===== config.mk =====
export PLATFORM = asap7
export DESIGN_NAME = gp_reg_file
export DESIGN_NICKNAME = d
export VERILOG_FILES = /design/src/rtl/gp_reg_file_pkg.sv /design/src/rtl/gp_reg_file_scoreboard.sv /design/src/rtl/gp_reg_file.sv
export SDC_FILE = /design/constraint.sdc
export NUM_CORES = 1
export LEC_CHECK = 0
export ABC_CLOCK_PERIOD_IN_PS = 4880
export BUFFER_PORTS_ARGS = -buffer_cell BUFx2_ASAP7_75t_R
export CORE_MARGIN = 1
export CORE_UTILIZATION = 30
export CORNER = WC
export CTS_CLUSTER_DIAMETER = 8
export CTS_CLUSTER_SIZE = 28
export DETAILED_ROUTE_END_ITERATION = 8
export GPL_ROUTABILITY_DRIVEN = 0
export PLACE_DENSITY = 0.46
export SLEW_MARGIN = 30
export SYNTH_ARGS = -nofsm -noshare
export SYNTH_HDL_FRONTEND = slang
export SYNTH_SLANG_ARGS = --single-unit

===== constraint.sdc =====
# times in ps, capacitances in fF
create_clock -name clk -period 4880 [get_ports clk]
set_clock_uncertainty 10 [all_clocks]
set_input_delay 244 -clock clk [delete_from_list [all_inputs] [get_ports clk]]
set_output_delay 244 -clock clk [all_outputs]
set_load 2 [all_outputs]

===== src/rtl/gp_reg_file_pkg.sv =====
// -----------------------------------------------------------------------------
// gp_reg_file_pkg
//   Shared constants and types for the general-purpose register file.
//   DEFAULT_WIDTH / DEFAULT_DEPTH : default register width and count
//   reg_idx_t                     : register index at the default depth
//   R0_IDX                        : index of register 0 (base-address register)
//   idx_width()                   : index width for a given depth (min 1 bit)
// -----------------------------------------------------------------------------
package gp_reg_file_pkg;

  localparam int DEFAULT_WIDTH = 32;
  localparam int DEFAULT_DEPTH = 16;
  localparam int R0_IDX        = 0;

  function automatic int idx_width(input int depth);
    return (depth > 1) ? $clog2(depth) : 1;
  endfunction

  typedef logic [idx_width(DEFAULT_DEPTH)-1:0] reg_idx_t;

endpackage


===== src/rtl/gp_reg_file_scoreboard.sv =====
// -----------------------------------------------------------------------------
// gp_reg_file_scoreboard
//   Pending-bit bitmap: one bit per register, set when an instruction that
//   targets the register issues, cleared when the register is written back.
//   An issue and a write-back to the same register on one edge leave the bit
//   set, because the newly issued instruction still owes a result.
//   Ports:
//     clk, clr              : clock, async active-high reset
//     set_en / set_idx      : issue (already range-qualified by the caller)
//     clear_en / clear_idx  : write-back (already range-qualified)
//     rd_idx_x / rd_ok_x    : read index and its in-range flag, x = a, b
//     busy_a / busy_b       : registered pending flag after this edge's update
// -----------------------------------------------------------------------------
module gp_reg_file_scoreboard #(
  parameter int DEPTH = 16,
  parameter int AW    = 4
) (
  input  logic          clk,
  input  logic          clr,
  input  logic          set_en,
  input  logic [AW-1:0] set_idx,
  input  logic          clear_en,
  input  logic [AW-1:0] clear_idx,
  input  logic [AW-1:0] rd_idx_a,
  input  logic          rd_ok_a,
  input  logic [AW-1:0] rd_idx_b,
  input  logic          rd_ok_b,
  output logic          busy_a,
  output logic          busy_b
);

  logic [DEPTH-1:0] pend_q, pend_d;
  logic             busy_a_q, busy_a_d;
  logic             busy_b_q, busy_b_d;

  always_comb begin
    // NOTE: every combinational output gets a default before any branch so
    // no path leaves it unassigned, which would otherwise infer a latch.
    pend_d = pend_q;
    if (clear_en) pend_d[clear_idx] = 1'b0;
    // Set is applied after clear so the issue wins on a same-index collision.
    if (set_en)   pend_d[set_idx]   = 1'b1;
    // Busy reports the bitmap as it will stand after this edge.
    busy_a_d = rd_ok_a & pend_d[rd_idx_a];
    busy_b_d = rd_ok_b & pend_d[rd_idx_b];
  end

  always_ff @(posedge clk or posedge clr) begin
    if (clr) begin
      pend_q   <= '0;
      busy_a_q <= 1'b0;
      busy_b_q <= 1'b0;
    end else begin
      pend_q   <= pend_d;
      busy_a_q <= busy_a_d;
      busy_b_q <= busy_b_d;
    end
  end

  assign busy_a = busy_a_q;
  assign busy_b = busy_b_q;

endmodule


===== src/rtl/gp_reg_file.sv =====
// -----------------------------------------------------------------------------
// gp_reg_file
//   Two-read, one-write register file with registered read ports and a
//   per-register pending (scoreboard) flag.
//   Parameters: WIDTH (bits/register), DEPTH (register count; index width is
//   derived internally and need not be a power of two).
//   Ports:
//     clk, clr                 : clock, async active-high reset
//     wr_en/wr_addr/wr_data    : write port (also clears the pending bit)
//     rd_addr_a, rd_addr_b     : read indices, sampled every edge
//     BAout                    : base-address mode, reads of register 0 give 0
//     iss_en/iss_addr          : mark a register pending
//     rd_data_a/b, busy_a/b    : registered read data and pending flags
//   Indices >= DEPTH: writes/issues ignored, reads return 0 and not busy.
//   Build option GP_REG_FILE_BYPASS_EN: a read of the register being written
//   on the same edge returns the new data (write-first); otherwise the old
//   data is returned (read-first).
// -----------------------------------------------------------------------------
module gp_reg_file
  import gp_reg_file_pkg::*;
#(
  parameter int WIDTH = DEFAULT_WIDTH,
  parameter int DEPTH = DEFAULT_DEPTH
) (
  input  logic                        clk,
  input  logic                        clr,
  input  logic                        wr_en,
  input  logic [idx_width(DEPTH)-1:0] wr_addr,
  input  logic [WIDTH-1:0]            wr_data,
  input  logic [idx_width(DEPTH)-1:0] rd_addr_a,
  input  logic [idx_width(DEPTH)-1:0] rd_addr_b,
  input  logic                        BAout,
  input  logic                        iss_en,
  input  logic [idx_width(DEPTH)-1:0] iss_addr,
  output logic [WIDTH-1:0]            rd_data_a,
  output logic [WIDTH-1:0]            rd_data_b,
  output logic                        busy_a,
  output logic                        busy_b
);

  localparam int            AW        = idx_width(DEPTH);
  localparam logic [AW:0]   DEPTH_LIM = (AW+1)'(DEPTH);
  localparam logic [AW-1:0] R0        = AW'(R0_IDX);

`ifdef GP_REG_FILE_BYPASS_EN
  localparam bit BYPASS = 1'b1;
`else
  localparam bit BYPASS = 1'b0;
`endif

  logic [WIDTH-1:0] mem_q [DEPTH];
  logic [WIDTH-1:0] mem_d [DEPTH];
  logic [WIDTH-1:0] rd_data_a_q, rd_data_a_d;
  logic [WIDTH-1:0] rd_data_b_q, rd_data_b_d;

  logic wr_ok, iss_ok, rd_ok_a, rd_ok_b;

  // Zero-extend by one bit so the limit compare stays meaningful when DEPTH
  // is an exact power of two.
  assign wr_ok   = wr_en  & ({1'b0, wr_addr}   < DEPTH_LIM);
  assign iss_ok  = iss_en & ({1'b0, iss_addr}  < DEPTH_LIM);
  assign rd_ok_a =          ({1'b0, rd_addr_a} < DEPTH_LIM);
  assign rd_ok_b =          ({1'b0, rd_addr_b} < DEPTH_LIM);

  always_comb begin
    mem_d = mem_q;
    if (wr_ok) mem_d[wr_addr] = wr_data;

    rd_data_a_d = '0;
    if (rd_ok_a && !(BAout && rd_addr_a == R0)) begin
      rd_data_a_d = (BYPASS && wr_ok && wr_addr == rd_addr_a) ? wr_data
                                                                : mem_q[rd_addr_a];
    end

    rd_data_b_d = '0;
    if (rd_ok_b && !(BAout && rd_addr_b == R0)) begin
      rd_data_b_d = (BYPASS && wr_ok && wr_addr == rd_addr_b) ? wr_data
                                                                : mem_q[rd_addr_b];
    end
  end

  // NOTE: the storage array sits on the async reset on purpose: every
  // register must read as zero while clr is held, so it cannot be left to a
  // reset-less RAM macro.
  always_ff @(posedge clk or posedge clr) begin
    if (clr) begin
      for (int i = 0; i < DEPTH; i++) mem_q[i] <= '0;
      rd_data_a_q <= '0;
      rd_data_b_q <= '0;
    end else begin
      mem_q       <= mem_d;
      rd_data_a_q <= rd_data_a_d;
      rd_data_b_q <= rd_data_b_d;
    end
  end

  assign rd_data_a = rd_data_a_q;
  assign rd_data_b = rd_data_b_q;

  gp_reg_file_scoreboard #(
    .DEPTH (DEPTH),
    .AW    (AW)
  ) u_scoreboard (
    .clk       (clk),
    .clr       (clr),
    .set_en    (iss_ok),
    .set_idx   (iss_addr),
    .clear_en  (wr_ok),
    .clear_idx (wr_addr),
    .rd_idx_a  (rd_addr_a),
    .rd_ok_a   (rd_ok_a),
    .rd_idx_b  (rd_addr_b),
    .rd_ok_b   (rd_ok_b),
    .busy_a    (busy_a),
    .busy_b    (busy_b)
  );

endmodule


==> Word level (Yosys, flattened, before mapping) <==
Cells that the tools add are included.
{ "totals": {"output_inout_bits": 66, "ff_bits": 594, "wordCells": 65, "in_bits": 53} }
{ "op_classes": {"bitwise_logic": 6, "reduce_logical": 7, "muxes": 21, "magnitude_cmp": 10} }
{ "op_table": {"columns": ["operator", "n"], "rows": [
  ["bitwise mux 512 bit", 1],
  ["binary-select mux 32 bit (select 4 bit)", 2],
  ["2-to-1 mux 32 bit", 7],
  ["demux 32 bit (select 4 bit)", 1],
  ["2-to-1 mux 16 bit", 2],
  ["< comparator 4 x 5 -> 1 bit (second input constant)", 4],
  ["bitwise AND 16 bit", 1],
  ["inverter 16 bit", 1],
  ["bitwise OR 16 bit", 1],
  ["greater-or-equal comparator 5 bit (second input constant)", 3],
  ["inverter 4 -> 5 bit", 3],
  ["binary-select mux 1 bit (select 4 bit)", 2],
  ["demux 1 bit (select 4 bit)", 2],
  ["greater-or-equal comparator 4 x 1 -> 1 bit (second input constant)", 2],
  ["zero test 4 bit", 2],
  ["logical AND 1 bit", 5],
  ["< comparator 5 x 1 -> 1 bit (second input constant)", 1],
  ["2-to-1 mux 1 bit", 4]
]} }

==> Longest topological paths before layout <==
{ "logic_depth": {"word_depth": 11, "ltp_mapped": 9, "mapped_depth_nobuf": 6} }

==> Modules after synthesis <==
From an unflattened synthesis, not the netlist that was laid out.
{ "unflattened": {"cells_unflattened": 3674, "hier_area_um2": 510.650} }
{ "by_module_without_submodules": {"columns": ["module", "seq_area_each_um2", "area_each_um2", "cells_each", "instances"], "rows": [
  ["gp_reg_file", 218.350, 490.544, 3516, 1],
  ["gp_reg_file_scoreboard", 6.823, 20.106, 158, 1]
]} }

==> Worst setup path before layout <==
OpenSTA, ideal clock, no wires.
{ "synth_path": {"kind": "input to register", "from": "in wr_addr[3]", "to": "reg u_scoreboard.busy_b_q, in the netlist u_scoreboard.busy_b", "setup_time_ps": 10.9, "arrival_time_ps": 583.3, "required_ps": 4859.1, "path_buffers": 3, "slack_ps": 4275.8, "path_stages": 9, "cell_sequence": "BUFx6f -> INVx2 -> OR5x1 -> AO32x1 -> BUFx3 -> AO32x1 -> OR2x2 -> AO32x1 -> BUFx3"} }
{ "synth_between": {"elab_chain_cells": 11, "elab_cells_between_ends": 12, "cone_classes": "order compare (2); mux (6); bitwise (3); reduce/logical (1)"} }
{ "synth_lines": {"columns": ["element", "line", "source"], "rows": [
  ["from (decl)", "gp_reg_file.sv:28", "input logic [idx_width(DEPTH)-1:0] wr_addr,"],
  ["< comparator 4 x 5 -> 1 bit (not written as such) or greater-or-equal comparator 4 x 1 -> 1 bit (tied branches)", "gp_reg_file_scoreboard.sv:40", "if (clear_en) pend_d[clear_idx] = 1'b0;"],
  ["logical AND 1 bit (not written as such)", "gp_reg_file_scoreboard.sv:40", null],
  ["2-to-1 mux 1 bit (not written as such)", "gp_reg_file_scoreboard.sv:40", null],
  ["demux 1 bit (select 4 bit) *", "gp_reg_file_scoreboard.sv:40", null],
  ["inverter 16 bit (no line) *", null, null],
  ["bitwise AND 16 bit (no line) *", null, null],
  ["2-to-1 mux 16 bit *", "gp_reg_file_scoreboard.sv:40", null],
  ["bitwise OR 16 bit (no line)", null, null],
  ["2-to-1 mux 16 bit *", "gp_reg_file_scoreboard.sv:42", "if (set_en) pend_d[set_idx] = 1'b1;"],
  ["net u_scoreboard.pend_d[12]", "gp_reg_file_scoreboard.sv:32", "logic [DEPTH-1:0] pend_q, pend_d;"],
  ["binary-select mux 1 bit (select 4 bit) *", "gp_reg_file_scoreboard.sv:45", "busy_b_d = rd_ok_b & pend_d[rd_idx_b];"],
  ["2-to-1 mux 1 bit (not written as such) *", "gp_reg_file_scoreboard.sv:45", null],
  ["net u_scoreboard.busy_b_d", "gp_reg_file_scoreboard.sv:34", "logic busy_b_q, busy_b_d;"],
  ["to (signal assigned)", "gp_reg_file_scoreboard.sv:56", "busy_b_q <= busy_b_d;"],
  ["to (decl)", "gp_reg_file_scoreboard.sv:34", null]
]} }
The timed path passes the listed nets; every way through them passes the cells marked *. The select of a mux whose other input is x is not followed.
A chain may end at the register's enable or synchronous reset.

==> Worst setup path in the final report <==
{ "layout_path": {"from": "in rd_addr_a[0]", "to": "reg rd_data_a_q[24], in the netlist rd_data_a[24]"} }
{ "layout_between": {"elab_chain_cells": 5, "elab_cells_between_ends": 7, "cone_classes": "mux (4); bitwise (1); reduce/logical (2)"} }
{ "layout_lines": {"columns": ["element", "line", "source"], "rows": [
  ["from (decl)", "gp_reg_file.sv:30", "input logic [idx_width(DEPTH)-1:0] rd_addr_a,"],
  ["inverter 4 -> 5 bit (not written as such)", "gp_reg_file.sv:72", ": mem_q[rd_addr_a];"],
  ["binary-select mux 32 bit (select 4 bit)", "gp_reg_file.sv:72", null],
  ["2-to-1 mux 32 bit (not written as such) (2 in series)", "gp_reg_file.sv:72", null],
  ["2-to-1 mux 32 bit *", "gp_reg_file.sv:70", "if (rd_ok_a && !(BAout && rd_addr_a == R0)) begin"],
  ["net rd_data_a_d[24]", "gp_reg_file.sv:53", "logic [WIDTH-1:0] rd_data_a_q, rd_data_a_d;"],
  ["to (signal assigned)", "gp_reg_file.sv:92", "rd_data_a_q <= rd_data_a_d;"],
  ["to (decl)", "gp_reg_file.sv:53", null]
]} }
Marked as above.

==> flow_summary.ini <==
[sta]
finalHoldViolCount = 0
final.period_utilization_pct = 18.2
period_needed_ps = 886
timing.setup.tns_ps = 0
relSlewSlack_pct = 30.7
setup_viol = 0
max_clock_freq_mhz = 1130
slew_violations = 0
grt_setup_unrepaired = no
worst_slew_pin_slew_ps = 222

[critical_path]
cp_cell_sequence = BUFx8 -> BUFx5 -> BUFx16f -> BUFx5 -> BUFx3 -> BUFx6f -> BUFx12f -> NAND2x1 -> OA211x2 -> OR3x1 -> AND3x1 -> OA21x2
path_delay_family = buffers and inverters
crit_slowest_cell = BUFx5
critPathKind = primary input to flip-flop
crit_buf_inv = 7
arrival_ps = 1004
r2r_slack_ps = 4528
cp_data_required_time_ps = 4998
slowest_delay_ps = 98
end_kind = flip-flop
cpMostUsedCell = BUFx5
crit_fanout = 78
start_kind = primary input

[die]
die_x_um = 43.7
rows = 154
die-height_um = 43.7
pin_count = 119
dieArea_sq_um = 1910
fp.coreArea_sq_um = 1730
floorplan.initialDensity_pct = 30.1

[global_route]
grt_max_degree = 84
grt_pass1_vias = 33300
grt_usage_pct = 9.67
grt_pass1_wl_um = 22300
overflow = 0

[synthesis]
synth_top_flop_cell = DFFASRHQNx1
yosysWarnings = 1
synth-seq-cells = 594
yosysSeqAreaShare_pct = 43.1
syn_inst = 3940
async_flop_share_pct = 100
mappedNetlistArea_sq_um = 523
ys_types = 32
syn_avg_cell_area_sq_um = 0.133

[detailed_routing]
ant_nets = 0
routed_via_density = 8.07
wl_per_cell_um = 3.20
wl_um = 15800
drc = 0
route.vias.total = 39858
drt_first_pass_iters = 4
drt_iter0_markers = 1013

[job]
cap_viol_max_count = 0

[power_and_ir_drop]
peakVddDrop_mv = 0.307
power.density_nw_per_um2 = 694
p_leak_nw = 5680

[placed_design]
dpl.hpwl_um = 8940
placed_area_sq_um = 552
numPortBuffers = 118

[cts]
cts_max_level = 3
cts_tree = done
cts_resized = 0
clkTransAtPathRegs_ps = 15
clock_path_buffers = 3
postCtsSetupRepairBufs = 0
numCtsBuffers = 71
clk_latency_ps = 148
holdBufCountCts = 0
cts.sinks = 594
cts_root_buffer = BUFx8

[finish]
diodes = 0
stdcell_area_sq_um = 597
mostFrequentLayoutCells = NAND2x1 (935), DFFASRHQNx1 (594), TIEHIx1 (594)
layout-drive-gt1-share_pct = 34.9
layout_commonest_cell = NAND2x1
syn2layout_area_growth_pct = 14.3
fin_nets = 4550

[run_status]
status = finished clean

[hold_path]
hold_path.class = flip-flop to flip-flop
cell usage after synthesis, types with 2 or more instances:
| library cell | instances | area share (%) |
|---|---|---|
| AND2x2 | 7 | 0.12 |
| AND3x1 | 132 | 2.2 |
| AND4x1 | 3 | 0.059 |
| AND5x1 | 2 | 0.045 |
| AO21x1 | 36 | 0.60 |
| AO221x1 | 7 | 0.20 |
| AO32x1 | 9 | 0.20 |
| AOI211x1 | 2 | 0.067 |
| AOI22x1 | 4 | 0.11 |
| BUFx2 | 375 | 5.2 |
| BUFx3 | 6 | 0.10 |
| BUFx6f | 3 | 0.084 |
| DFFASRHQNx1 | 594 | 43 |
| INVx1 | 360 | 3.0 |
| INVx2 | 3 | 0.033 |
| NAND2x1 | 935 | 16 |
| NAND3x1 | 3 | 0.092 |
| NOR2x1 | 3 | 0.050 |
| OA211x2 | 519 | 12 |
| OA21x2 | 581 | 11 |
| OAI21x1 | 4 | 0.089 |
| OR2x2 | 68 | 1.1 |
| OR3x1 | 265 | 4.4 |
| OR4x1 | 6 | 0.12 |
| OR5x1 | 6 | 0.13 |
final timing paths:
path                                             startpoint                          endpoint  cells past startpoint
min reg2reg                u_scoreboard.pend_q[0]$_DFF_PP0_  u_scoreboard.pend_q[0]$_DFF_PP0_                      1
max in group asynchronous                               clr            mem_q[383]$_DFFE_PP0P_                      9
max reg2reg                          mem_q[403]$_DFFE_PP0P_           rd_data_a[19]$_DFF_PP0_                      5
max                                            rd_addr_a[0]           rd_data_a[24]$_DFF_PP0_                     12
min                        u_scoreboard.pend_q[0]$_DFF_PP0_  u_scoreboard.pend_q[0]$_DFF_PP0_                      1
min in group asynchronous                               clr           rd_data_a[14]$_DFF_PP0_                      2
power by group:
group	total, mW	internal (mW)	switching [mW]
logic	0.111	0.0612	0.0466
clock network	0.145	0.0899	0.0544
registers	0.159	0.137	0.0198
total	0.415	0.288	0.121
worst reg2reg max path, stage by stage, from the launching register on:
cell	delay (ps)
DFFASRHQNx1	110
NAND2x1	31
OA211x2	44
OR3x1	26
AND3x1	48
OA21x2	43
metal layers:
layer  vias to the layer above  routed length [um]  track usage, %
M6                           0                   0               0
M4                         229                1030            1.68
M1                       13816                   -               -
M5                           0                 301            1.40
M2                       23850                6760            24.3
M3                        1963                7710            19.7
M7                           -                   0               0
flip-flops by register name, summed over array words and instances, names as in the netlist:
register and cells:
rd_data_b 32, u_scoreboard.pend_q 16, mem_q 512, u_scoreboard.busy_b 1
rd_data_a 32, u_scoreboard.busy_a 1
stage by stage:
| step | util, % | power [mW] | setup WS (ps) | hold WS [ps] | cells |
|---|---|---|---|---|---|
| after CTS | 33.6 | 0.414 | 4039 | 76.1 | 4876 |
| after floorplan | - | 0.259 | 1702 | 70.4 | 4533 |
| final | 34.5 | 0.415 | 3994 | 76.2 | 4937 |
| after global placement | 31.6 | 0.268 | 3857 | 75.3 | 4729 |
| after detailed placement | 31.9 | 0.269 | 3879 | 75.9 | 4749 |
| after global routing | 34.5 | 0.429 | 3995 | 78.7 | 4937 |
cell type report:
type                    count  area (sq um)
repair buffers            275          35.9
well taps                 386          11.3
clock inverters            30          3.43
tie cells                 594          26.0
flip-flops and latches    594           225
multi-input cells        2598           253
inverters                 363          16.2
fillers                  8524          1140
clock buffers              97          26.1
cell families (layout without fill, tap and decap cells):
family          Yosys count  in the layout  share of synthesized area, %
simple gates           1431           1431                          24.1
flops                   594            594                          43.1
buf+inv                 747            765                          8.46
other cells               1            594                       0.00837
compound gates         1167           1167                          24.4
(Power assumes the default switching activity.)
